==> src/rtl/sp_pkg.sv <==
// Shared core types and sizes for the register-file writeback slice.
package sp_pkg;
    localparam int unsigned XLEN           = 32;
    localparam int unsigned REG_ADDR_WIDTH = 5;
    localparam int unsigned NUM_REG        = 32;

    localparam int unsigned LD_FIFO_DEPTH_DEFAULT = 4;
    localparam int unsigned LD_STARVE_MAX_DEFAULT = 3;

    typedef struct packed {
        logic [REG_ADDR_WIDTH-1:0] rd;
        logic [XLEN-1:0]           data;
    } wb_req_t;
endpackage

==> src/rtl/reg_wb_ctrl_if.sv <==
// Bus bundle for reg_wb_ctrl; signal suffixes are from the controller's point of view.
interface reg_wb_ctrl_if;
    import sp_pkg::*;

    logic                      alu_valid_i;
    logic                      alu_ready_o;
    logic [REG_ADDR_WIDTH-1:0] alu_rd_i;
    logic [XLEN-1:0]           alu_data_i;
    logic                      ld_valid_i;
    logic                      ld_ready_o;
    logic [REG_ADDR_WIDTH-1:0] ld_rd_i;
    logic [XLEN-1:0]           ld_data_i;
    logic [REG_ADDR_WIDTH-1:0] rd_addr_o;
    logic [XLEN-1:0]           rd_data_o;
    logic                      rd_en_o;
    logic                      sb_set_i;
    logic [REG_ADDR_WIDTH-1:0] sb_set_addr_i;
    logic [REG_ADDR_WIDTH-1:0] rs1_addr_i;
    logic [REG_ADDR_WIDTH-1:0] rs2_addr_i;
    logic                      rs1_busy_o;
    logic                      rs2_busy_o;
    logic [NUM_REG-1:0]        pending_o;

    modport slave (
        input  alu_valid_i, alu_rd_i, alu_data_i,
        input  ld_valid_i, ld_rd_i, ld_data_i,
        input  sb_set_i, sb_set_addr_i, rs1_addr_i, rs2_addr_i,
        output alu_ready_o, ld_ready_o,
        output rd_addr_o, rd_data_o, rd_en_o,
        output rs1_busy_o, rs2_busy_o, pending_o
    );

    modport master (
        output alu_valid_i, alu_rd_i, alu_data_i,
        output ld_valid_i, ld_rd_i, ld_data_i,
        output sb_set_i, sb_set_addr_i, rs1_addr_i, rs2_addr_i,
        input  alu_ready_o, ld_ready_o,
        input  rd_addr_o, rd_data_o, rd_en_o,
        input  rs1_busy_o, rs2_busy_o, pending_o
    );
endinterface

==> src/rtl/sp_fifo.sv <==
// Synchronous FIFO of writeback requests; pointers carry a wrap bit for full/empty.
module sp_fifo
    import sp_pkg::*;
#(
    parameter int unsigned DEPTH = LD_FIFO_DEPTH_DEFAULT
) (
    input  logic    clk_i,
    input  logic    arst_i,
    input  logic    push_i,
    input  wb_req_t push_data_i,
    output logic    full_o,
    input  logic    pop_i,
    output wb_req_t pop_data_o,
    output logic    empty_o
);
    localparam int unsigned AW = $clog2(DEPTH);

    logic [AW:0] wr_ptr_q, wr_ptr_d;
    logic [AW:0] rd_ptr_q, rd_ptr_d;
    wb_req_t     mem_q [DEPTH];
    logic        push_en;
    logic        pop_en;

    assign empty_o = (wr_ptr_q == rd_ptr_q);
    assign full_o  = (wr_ptr_q[AW] != rd_ptr_q[AW]) &&
                     (wr_ptr_q[AW-1:0] == rd_ptr_q[AW-1:0]);

    // Full refuses a push even when a pop frees a slot in the same cycle.
    assign push_en = push_i && !full_o;
    assign pop_en  = pop_i && !empty_o;

    assign pop_data_o = mem_q[rd_ptr_q[AW-1:0]];

    always_comb begin
        wr_ptr_d = wr_ptr_q;
        rd_ptr_d = rd_ptr_q;
        if (push_en) wr_ptr_d = wr_ptr_q + 1'b1;
        if (pop_en)  rd_ptr_d = rd_ptr_q + 1'b1;
    end

    always_ff @(posedge clk_i or posedge arst_i) begin
        if (arst_i) begin
            wr_ptr_q <= '0;
            rd_ptr_q <= '0;
        end else begin
            wr_ptr_q <= wr_ptr_d;
            rd_ptr_q <= rd_ptr_d;
        end
    end

    always_ff @(posedge clk_i) begin
        if (push_en) mem_q[wr_ptr_q[AW-1:0]] <= push_data_i;
    end
endmodule

==> src/rtl/reg_wb_ctrl.sv <==
// Merges ALU and buffered load results onto the single register-file write port
// and tracks in-flight destinations for issue-stage hazard checks.
module reg_wb_ctrl
    import sp_pkg::*;
#(
    parameter int unsigned LD_FIFO_DEPTH = LD_FIFO_DEPTH_DEFAULT,
    parameter int unsigned LD_STARVE_MAX = LD_STARVE_MAX_DEFAULT
) (
    input  logic         clk_i,
    input  logic         arst_i,
    reg_wb_ctrl_if.slave bus
);
    localparam int unsigned SW = $clog2(LD_STARVE_MAX + 1);

    logic                      fifo_full;
    logic                      fifo_empty;
    wb_req_t                   ld_req;
    wb_req_t                   ld_head;
    wb_req_t                   win_req;
    logic                      force_ld;
    logic                      alu_win;
    logic                      ld_push;
    logic                      ld_pop;
    logic                      win_valid;

    logic [SW-1:0]             starve_q, starve_d;
    logic                      rd_en_q, rd_en_d;
    logic [REG_ADDR_WIDTH-1:0] rd_addr_q, rd_addr_d;
    logic [XLEN-1:0]           rd_data_q, rd_data_d;
    logic [NUM_REG-1:0]        pending_q, pending_d;

    assign force_ld        = (starve_q == SW'(LD_STARVE_MAX));
    assign bus.alu_ready_o = !arst_i && !force_ld;
    assign bus.ld_ready_o  = !arst_i && !fifo_full;

    assign alu_win   = bus.alu_valid_i && bus.alu_ready_o;
    assign ld_pop    = !alu_win && !fifo_empty;
    assign ld_push   = bus.ld_valid_i && bus.ld_ready_o;
    assign win_valid = alu_win || ld_pop;

    assign ld_req = '{rd: bus.ld_rd_i, data: bus.ld_data_i};

    sp_fifo #(
        .DEPTH (LD_FIFO_DEPTH)
    ) u_ld_fifo (
        .clk_i       (clk_i),
        .arst_i      (arst_i),
        .push_i      (ld_push),
        .push_data_i (ld_req),
        .full_o      (fifo_full),
        .pop_i       (ld_pop),
        .pop_data_o  (ld_head),
        .empty_o     (fifo_empty)
    );

    always_comb begin
        win_req = ld_head;
        if (alu_win) win_req = '{rd: bus.alu_rd_i, data: bus.alu_data_i};

        starve_d = '0;
        if (!fifo_empty && !ld_pop)
            starve_d = force_ld ? starve_q : starve_q + 1'b1;

        // x0 results complete their handshake but never reach the port.
        rd_en_d   = win_valid && (win_req.rd != '0);
        rd_addr_d = rd_en_d ? win_req.rd   : rd_addr_q;
        rd_data_d = rd_en_d ? win_req.data : rd_data_q;

        // Clear from the write issued last cycle first, so a same-address set wins.
        pending_d = pending_q;
        if (rd_en_q) pending_d[rd_addr_q] = 1'b0;
        if (bus.sb_set_i && (bus.sb_set_addr_i != '0)) pending_d[bus.sb_set_addr_i] = 1'b1;
        pending_d[0] = 1'b0;
    end

    always_ff @(posedge clk_i or posedge arst_i) begin
        if (arst_i) begin
            starve_q  <= '0;
            rd_en_q   <= 1'b0;
            rd_addr_q <= '0;
            rd_data_q <= '0;
            pending_q <= '0;
        end else begin
            starve_q  <= starve_d;
            rd_en_q   <= rd_en_d;
            rd_addr_q <= rd_addr_d;
            rd_data_q <= rd_data_d;
            pending_q <= pending_d;
        end
    end

    assign bus.rd_en_o    = rd_en_q;
    assign bus.rd_addr_o  = rd_addr_q;
    assign bus.rd_data_o  = rd_data_q;
    assign bus.pending_o  = pending_q;
    assign bus.rs1_busy_o = pending_q[bus.rs1_addr_i];
    assign bus.rs2_busy_o = pending_q[bus.rs2_addr_i];

    // A destination may only be re-marked in the cycle its previous write retires.
    a_no_double_issue: assert property (
        @(posedge clk_i) disable iff (arst_i)
        (bus.sb_set_i && (bus.sb_set_addr_i != '0)) |->
            (!pending_q[bus.sb_set_addr_i] || (rd_en_q && (rd_addr_q == bus.sb_set_addr_i)))
    );
endmodule

==> src/flat_wrapper.sv <==
// flat-port wrapper written by rule: the top's interface ports become plain ports
module reg_wb_ctrl_flat import sp_pkg::*;
#(
    parameter int unsigned LD_FIFO_DEPTH = LD_FIFO_DEPTH_DEFAULT,
    parameter int unsigned LD_STARVE_MAX = LD_STARVE_MAX_DEFAULT
)
  (clk_i, arst_i, bus_alu_valid_i, bus_alu_rd_i, bus_alu_data_i, bus_ld_valid_i, bus_ld_rd_i, bus_ld_data_i, bus_sb_set_i, bus_sb_set_addr_i, bus_rs1_addr_i, bus_rs2_addr_i, bus_alu_ready_o, bus_ld_ready_o, bus_rd_addr_o, bus_rd_data_o, bus_rd_en_o, bus_rs1_busy_o, bus_rs2_busy_o, bus_pending_o);
  reg_wb_ctrl_if bus_i ();
  input  logic clk_i;
  input  logic arst_i;
  input wire logic [$bits(bus_i.alu_valid_i)-1:0] bus_alu_valid_i;
  input wire logic [$bits(bus_i.alu_rd_i)-1:0] bus_alu_rd_i;
  input wire logic [$bits(bus_i.alu_data_i)-1:0] bus_alu_data_i;
  input wire logic [$bits(bus_i.ld_valid_i)-1:0] bus_ld_valid_i;
  input wire logic [$bits(bus_i.ld_rd_i)-1:0] bus_ld_rd_i;
  input wire logic [$bits(bus_i.ld_data_i)-1:0] bus_ld_data_i;
  input wire logic [$bits(bus_i.sb_set_i)-1:0] bus_sb_set_i;
  input wire logic [$bits(bus_i.sb_set_addr_i)-1:0] bus_sb_set_addr_i;
  input wire logic [$bits(bus_i.rs1_addr_i)-1:0] bus_rs1_addr_i;
  input wire logic [$bits(bus_i.rs2_addr_i)-1:0] bus_rs2_addr_i;
  output wire logic [$bits(bus_i.alu_ready_o)-1:0] bus_alu_ready_o;
  output wire logic [$bits(bus_i.ld_ready_o)-1:0] bus_ld_ready_o;
  output wire logic [$bits(bus_i.rd_addr_o)-1:0] bus_rd_addr_o;
  output wire logic [$bits(bus_i.rd_data_o)-1:0] bus_rd_data_o;
  output wire logic [$bits(bus_i.rd_en_o)-1:0] bus_rd_en_o;
  output wire logic [$bits(bus_i.rs1_busy_o)-1:0] bus_rs1_busy_o;
  output wire logic [$bits(bus_i.rs2_busy_o)-1:0] bus_rs2_busy_o;
  output wire logic [$bits(bus_i.pending_o)-1:0] bus_pending_o;
  assign bus_i.alu_valid_i = bus_alu_valid_i;
  assign bus_i.alu_rd_i = bus_alu_rd_i;
  assign bus_i.alu_data_i = bus_alu_data_i;
  assign bus_i.ld_valid_i = bus_ld_valid_i;
  assign bus_i.ld_rd_i = bus_ld_rd_i;
  assign bus_i.ld_data_i = bus_ld_data_i;
  assign bus_i.sb_set_i = bus_sb_set_i;
  assign bus_i.sb_set_addr_i = bus_sb_set_addr_i;
  assign bus_i.rs1_addr_i = bus_rs1_addr_i;
  assign bus_i.rs2_addr_i = bus_rs2_addr_i;
  assign bus_alu_ready_o = bus_i.alu_ready_o;
  assign bus_ld_ready_o = bus_i.ld_ready_o;
  assign bus_rd_addr_o = bus_i.rd_addr_o;
  assign bus_rd_data_o = bus_i.rd_data_o;
  assign bus_rd_en_o = bus_i.rd_en_o;
  assign bus_rs1_busy_o = bus_i.rs1_busy_o;
  assign bus_rs2_busy_o = bus_i.rs2_busy_o;
  assign bus_pending_o = bus_i.pending_o;
  reg_wb_ctrl #(.LD_FIFO_DEPTH(LD_FIFO_DEPTH), .LD_STARVE_MAX(LD_STARVE_MAX)) u_core (.clk_i(clk_i), .arst_i(arst_i), .bus(bus_i));
endmodule
==> config.mk <==
export PLATFORM = asap7
export DESIGN_NAME = reg_wb_ctrl_flat
export DESIGN_NICKNAME = d
export VERILOG_FILES = /design/src/rtl/sp_pkg.sv /design/src/rtl/reg_wb_ctrl_if.sv /design/src/rtl/sp_fifo.sv /design/src/rtl/reg_wb_ctrl.sv /design/src/flat_wrapper.sv
export SDC_FILE = /design/constraint.sdc
export NUM_CORES = 1
export LEC_CHECK = 0
export ABC_AREA = 1
export BUFFER_PORTS_ARGS = -buffer_cell BUFx4_ASAP7_75t_R
export CAP_MARGIN = 10
export CELL_PAD_IN_SITES_DETAIL_PLACEMENT = 0
export CELL_PAD_IN_SITES_GLOBAL_PLACEMENT = 1
export CORE_MARGIN = 1
export CORE_UTILIZATION = 25
export CORNER = BC
export CTS_CLUSTER_SIZE = 30
export DETAILED_ROUTE_END_ITERATION = 6
export PLACE_DENSITY_LB_ADDON = 0.1
export SLEW_MARGIN = 20
export SYNTH_ARGS = -nofsm -noshare
export SYNTH_HDL_FRONTEND = slang
export SYNTH_SLANG_ARGS = --single-unit
==> constraint.sdc <==
# times in ps, capacitances in fF
create_clock -name clk_i -period 370 [get_ports clk_i]
set_input_delay 0 -clock clk_i [delete_from_list [all_inputs] [get_ports clk_i]]
set_output_delay 0 -clock clk_i [all_outputs]
set_load 0.5 [all_outputs]
==> results of run 1 <==
-- registers in the layout, summed over array words and instances (netlist names) --
signal,flops
u_core.bus.rd_data_o,32
u_core.bus.pending_o,31
u_core.bus.rd_en_o,1
u_core.bus.rd_addr_o,5
u_core.u_ld_fifo.rd_ptr_q,3
u_core.starve_q,2
u_core.u_ld_fifo.mem_q,148
u_core.u_ld_fifo.wr_ptr_q,3
-- kinds of logic after synthesis --
family	Yosys count	synth area share
compound gates	481	0.280
xor+xnor	9	0.00828
buf+inv	347	0.110
flops	225	0.407
other cells	2	0.000492
simple gates	347	0.194
-- worst min-delay path: cells and delay by family --
kind | cells | cell delay, ps
AO/OA/AOI/OAI | 1 | 19
buffers and inverters | 3 | 40
AND/OR/NAND/NOR | 2 | 18
-- placed cells by master (no fill, tap or decap), drive strengths merged --
cell and count:
BUF 547, INV 269, NAND2 206, AO21 191, DFFHQN 148, OAI21 128
OA21 100, NOR2 95, DFFASRHQN 77, TIEHI 77, AO22 32, AOI21 19
AND3 15, AND2 14, OR3 12, OAI22 9, XOR2 5, XNOR2 4
NAND3 3, NOR3 2, AOI22 2, TIELO 1
-- worst max-delay path by stage --
stage | startpoint | to | slack (ps) | cells after the start
after floorplan | arst_i | u_core.bus.rd_addr_o[3]$_DFFE_PP0P_ | 112 | 10
after global placement | u_core.u_ld_fifo.rd_ptr_q[0]$_DFFE_PP0P_ | u_core.bus.rd_data_o[20]$_DFFE_PP0P_ | 57 | 10
after detailed placement | u_core.u_ld_fifo.rd_ptr_q[0]$_DFFE_PP0P_ | u_core.bus.rd_data_o[23]$_DFFE_PP0P_ | 51 | 10
after CTS | u_core.u_ld_fifo.rd_ptr_q[0]$_DFFE_PP0P_ | u_core.bus.rd_data_o[23]$_DFFE_PP0P_ | 48 | 10
after global routing | u_core.u_ld_fifo.rd_ptr_q[0]$_DFFE_PP0P_ | u_core.bus.rd_data_o[24]$_DFFE_PP0P_ | 31 | 10
final | u_core.u_ld_fifo.rd_ptr_q[0]$_DFFE_PP0P_ | u_core.bus.rd_data_o[23]$_DFFE_PP0P_ | 45 | 10
-- power by group through the flow --
stage / Combinational (mW) / Sequential (mW) / Clock, mW
floorplan: 2.53 / 1.89 / 0
global placement: 3.00 / 1.93 / 0
detailed placement: 3.01 / 1.93 / 0
CTS: 3.27 / 1.90 / 0.752
global route: 3.41 / 1.92 / 0.779
finish: 3.22 / 1.90 / 0.733
-- layer usage --
| metal | track usage | vias up | part of all wire |
|---|---|---|---|
| M1 | - | 5439 | - |
| M2 | 0.164 | 7314 | 0.44 |
| M3 | 0.143 | 390 | 0.49 |
| M4 | 0.0125 | 121 | 0.046 |
| M5 | 0.0134 | 0 | 0.026 |
| M6 | 0 | 0 | 0 |
| M7 | 0 | - | 0 |
-- repair_timing --
item / CTS / global route
setup buffers: 0 / 0
hold endpoints to repair: 296 / 2
hold buffers: 327 / 2
-- layout make-up --
cell class,count,area [um^2]
clock buffer,22,5.19
clock inverter,3,0.219
fill,3657,474
inverter,266,11.8
multi-input combinational,837,86.1
sequential,225,72.3
tap,246,7.17
tie,78,3.41
timing repair buffer,525,44.1
-- metrics by stage --
| step | power, mW | worst slack [ps] | instance area [um^2] | hold slack, ps |
|---|---|---|---|---|
| after floorplan | 4.42 | 112 | 181 | 4.62 |
| after global placement | 4.92 | 57.0 | 201 | 23.5 |
| after global routing | 6.11 | 31.2 | 230 | 0.692 |
| after CTS | 5.92 | 48.4 | 230 | 0.331 |
| final | 5.85 | 45.1 | 230 | 2.04 |
| after detailed placement | 4.93 | 51.4 | 201 | 23.6 |
==> results_dict.tcl, run 1 <==
set metrics [dict create \
    fmax_ghz 3.08 \
    wl_per_cell_um 2.14 \
    synth.avg_cell_area_um2 0.126 \
    worstHoldPathCells 6 \
    ant_nets 0 \
    relSlewSlack 0.581 \
    status "complete, no violations" \
    dpl.hpwl_mm 3.25 \
    power_density_nw_per_um2 25400 \
    cts_buffer_depth 3 \
    fin_cells 2202 \
    critical_path.cell_chain "BUFx3, NOR2x2, NAND2x1, OAI21x1, OAI21x1, NAND3x1, OAI21x1, BUFx3, NAND2x2, NAND2x2" \
    grt_max_degree 78 \
    cp-end-kind "flop" \
    critPathArrivalTime_ps 373 \
    yosysMostFrequentCell "INVx1" \
    hold_path.class "primary input to flop" \
    via_per_inst 6.02 \
    min_to "u_core.bus.rd_data_o[19]$_DFFE_PP0P_" \
    r2r-end "u_core.bus.rd_data_o[23]$_DFFE_PP0P_" \
    wl_m4_um 215 \
    worst_pin_slew_ps 134 \
    initial_core_util 0.253 \
    grt_use_total 0.0688 \
    row_count 98 \
    crit_type "flop to flop" \
    syn_inst 1411 \
    cp_data_required_time_ps 418 \
    die_w_um 28.7 \
    fin_crit_sh 0.878 \
    die-area_um2 822 \
    synth_seq_area_share 0.407 \
    cp_max_fo 35 \
    final_nets 2042 \
    fin_util 0.327 \
    route.detailed.drc 0 \
    slowest_stage "DFFASRHQNx1" \
    cp.buffers_inverters 2 \
    leakagePower_nw 126 \
    gp_congestion 0.519 \
    synth_area_leaders "DFFHQNx1, DFFASRHQNx1, AO21x1, OAI21x1, NAND2x1" \
    port_buffers 166 \
    rr_worst_depth 10 \
    firstDrtPassIters 3 \
    hold_violations 0 \
    critPathLaunchType "flop" \
    rsz0062_at_grt "false" \
    power.internal_mw 3.63 \
    synth_top_area_share 0.243 \
    crit_path_frequent_cell "OAI21x1" \
    num_vias 13300 \
    drv_slew 0 \
    synth_area_leader_cell "DFFHQNx1" \
    grt_pass1_wl_mm 7.13 \
    core_um2 704 \
    cts_tree "built" \
    gr-total-overflow 0 \
    synth-seq-cells 225 \
    wl_m2_mm 2.08 \
    p_seq_frac 0.324 \
    drt_iter0_drc 190 \
    synth_cell_types 33 \
    comb_power_share 0.551 \
    clk_pin_slew_ps 13 \
    skew_ps 5.06 \
    syn_area_um2 178 \
    min_from "bus_alu_data_i[19]" \
    p_sw_frac 0.381 \
    io_pins 168 \
    cts_max_level 1 \
    min_period_ps 325 \
    drive_gt1_frac 0.383 \
    cts-resized-gates 0 \
    fin_setup_tns_ps 0 \
    numCtsBuffers 15 \
    worst_path_largest_cell_delay_ps 55 \
    worstSkewPairLatency_ps 63 \
    ir_worst_vdd_mv 5.89 \
    async_reset_ff_frac 0.342 \
    setup_violations 0 \
    worst-r2r-setup-slack_ps 45 \
    synthTopCellsByCount "INVx1, AO21x1, DFFHQNx1" \
    insertedDiodeCount 0 \
    grt_pass1_vias 12600 \
    wl_mm 4.72 \
    clkPwrFrac 0.125 \
    synth-main-ff-cell "DFFHQNx1" \
    path_delay_family "simple AND/OR/NAND/NOR gates" \
    cts.sinks 225 \
    yosysWarningCount 1 \
    dr_wl_m3_mm 2.30 \
    dp.cells 1848 \
    timing.rr.start "u_core.u_ld_fifo.rd_ptr_q[0]$_DFFE_PP0P_" \
    netSwitchingPower_mw 2.23 \
    maxCapViolations 0 \
    fp.dieH_um 28.7 \
    syn_to_final_growth_pct 29.4 \
    cts-root-buf "BUFx8" \
]
Power figures use the tool's default switching activity.
==> run 2: changes to the inputs <==
RECOVER_POWER = 100   (was not set)
==> run 2 against run 1 <==
Sequential power about the same. Wire length about the same. Via count fell by 0.11%. First-iteration DRC count is 4.2% lower. Global-route usage is the same. Sequential share of layout area up 0.13 points. Non-clock buffer count is the same. Utilization is 0.13 points lower. Clock-buffer cell count did not move. Cell count unchanged. Sequential cell count did not move. Critical endpoint is now u_core.u_ld_fifo.mem_q[0][12]$_DFFE_PP_.
==> results_dict.tcl, run 2 (synthesis results as in run 1) <==
set metrics [dict create \
    status "complete, no violations" \
    cp-end-kind "flop" \
    setup_ws_ps 35.2 \
    row_count 98 \
    fillers 3661 \
    crit_type "flop to flop" \
    port_buffers 166 \
    rsz0062_at_grt "false" \
    wl_mm 4.73 \
    route.detailed.drc 0 \
    fin_crit_sh 0.905 \
    fin_setup_tns_ps 0 \
    worst_pin_slew_ps 285 \
    comb_power_share 0.549 \
    grt_max_degree 78 \
    grt_pass1_wl_mm 7.13 \
    rr_worst_depth 10 \
    power.internal_mw 3.62 \
    cts_tree "built" \
    dpl.hpwl_mm 3.25 \
    die_w_um 28.7 \
    num_vias 13300 \
    drt_iter0_drc 182 \
    drive_gt1_frac 0.378 \
    fp.dieH_um 28.7 \
    largest_reg_flops 148 \
    worst-r2r-setup-slack_ps 35 \
    cp_data_required_time_ps 424 \
    maxCapViolations 0 \
    clkPwrFrac 0.126 \
    cts_buffer_depth 3 \
    p_seq_frac 0.325 \
    grt_use_total 0.0688 \
    critPathLaunchType "flop" \
    via_per_inst 6.02 \
    leakagePower_nw 125 \
    fmax_ghz 2.99 \
    fin_area_um2 229 \
    ant_nets 0 \
    insertedDiodeCount 0 \
    wl_per_cell_um 2.15 \
    worstHoldPathCells 6 \
    die-area_um2 822 \
    critPathArrivalTime_ps 388 \
    hold_violations 0 \
    ir_worst_vdd_mv 5.89 \
    power_density_nw_per_um2 25400 \
    numCtsBuffers 15 \
    multiInputGateArea_um2 85.7 \
    netSwitchingPower_mw 2.21 \
    cts.sinks 225 \
    drv_slew 0 \
    final_nets 2042 \
    relSlewSlack 0.109 \
    core_um2 704 \
    seq_area_um2 72.3 \
    gp_congestion 0.519 \
    cp_max_fo 28 \
    p_sw_frac 0.380 \
    final_cell_mix "BUFx2, INVx1, AO21x1" \
    cts-root-buf "BUFx8" \
    syn_to_final_growth_pct 28.9 \
    cts_max_level 1 \
    firstDrtPassIters 3 \
    io_pins 168 \
    dp_slack_ps 51.4 \
    clk_pin_slew_ps 13 \
    mostFrequentLayoutCell "BUFx2" \
    gr-total-overflow 0 \
    initial_core_util 0.253 \
    setup_violations 0 \
    min_period_ps 335 \
    place_area_um2 201 \
    worstSkewPairLatency_ps 63 \
    grt_pass1_vias 12600 \
    hold_path.class "primary input to flop" \
    skew_ps 5.08 \
]
## run 2: area by class of cell
class / instances / area share
tie cells: 78 / 0.0149
clock inverters: 3 / 0.000953
flip-flops and latches: 225 / 0.315
clock buffers: 22 / 0.0226
inverters: 266 / 0.0512
well taps: 246 / 0.0313
repair buffers: 525 / 0.190
multi-input cells: 837 / 0.374
## run 2: final timing paths
| path | startpoint | end |
|---|---|---|
| setup / recovery | u_core.u_ld_fifo.rd_ptr_q[0]$_DFFE_PP0P_ | u_core.u_ld_fifo.mem_q[0][12]$_DFFE_PP_ |
| hold / removal | bus_alu_data_i[19] | u_core.bus.rd_data_o[19]$_DFFE_PP0P_ |
| setup reg to reg | u_core.u_ld_fifo.rd_ptr_q[0]$_DFFE_PP0P_ | u_core.u_ld_fifo.mem_q[0][12]$_DFFE_PP_ |
| hold reg to reg | u_core.bus.rd_addr_o[0]$_DFFE_PP0P_ | u_core.bus.rd_addr_o[0]$_DFFE_PP0P_ |
| max in group asynchronous | arst_i | u_core.bus.rd_data_o[18]$_DFFE_PP0P_ |
| min in group asynchronous | arst_i | u_core.bus.pending_o[2]$_DFF_PP0_ |
## run 2: power groups by stage
| stage | logic, mW | registers (mW) | clock network [mW] |
|---|---|---|---|
| final | 3.20 | 1.90 | 0.733 |
| after global routing | 3.39 | 1.92 | 0.779 |
| after CTS | 3.27 | 1.90 | 0.752 |
| after detailed placement | 3.01 | 1.93 | 0 |
| after global placement | 3.00 | 1.93 | 0 |
| after floorplan | 2.53 | 1.89 | 0 |
## run 2: per-layer routing
layer | track usage | routed length [um] | vias up
M1 | - | - | 5439
M2 | 0.164 | 2080 | 7309
M3 | 0.143 | 2300 | 381
M4 | 0.0125 | 213 | 121
M5 | 0.0134 | 124 | 0
M6 | 0 | 0 | 0
M7 | 0 | 0 | -
## run 2: timing repair
| action | CTS | global route |
|---|---|---|
| endpoints found under the hold margin | 296 | 2 |
| hold buffers | 327 | 2 |
| setup buffers | 0 | 0 |
| resized for setup | 0 | 0 |
## run 2: metrics by stage
stage | utilization | power [mW] | hold WS (ps) | cells
finish | 0.326 | 5.83 | 1.98 | 2202
global route | 0.326 | 6.09 | 0.692 | 2202
CTS | 0.327 | 5.92 | 0.331 | 2200
detailed placement | 0.285 | 4.93 | 23.6 | 1848
global placement | 0.285 | 4.92 | 23.5 | 1848
floorplan | - | 4.42 | 4.62 | 1487
## run 2: critical path, cell delays in order, from the launching register on
cell         delay, ps
DFFASRHQNx1         54
BUFx2               35
XNOR2x1             22
NAND2x1              8
OA21x2              19
NAND2x1             13
INVx1               16
NAND2x1             73
BUFx6f              41
OA21x2              21
BUFx2               12
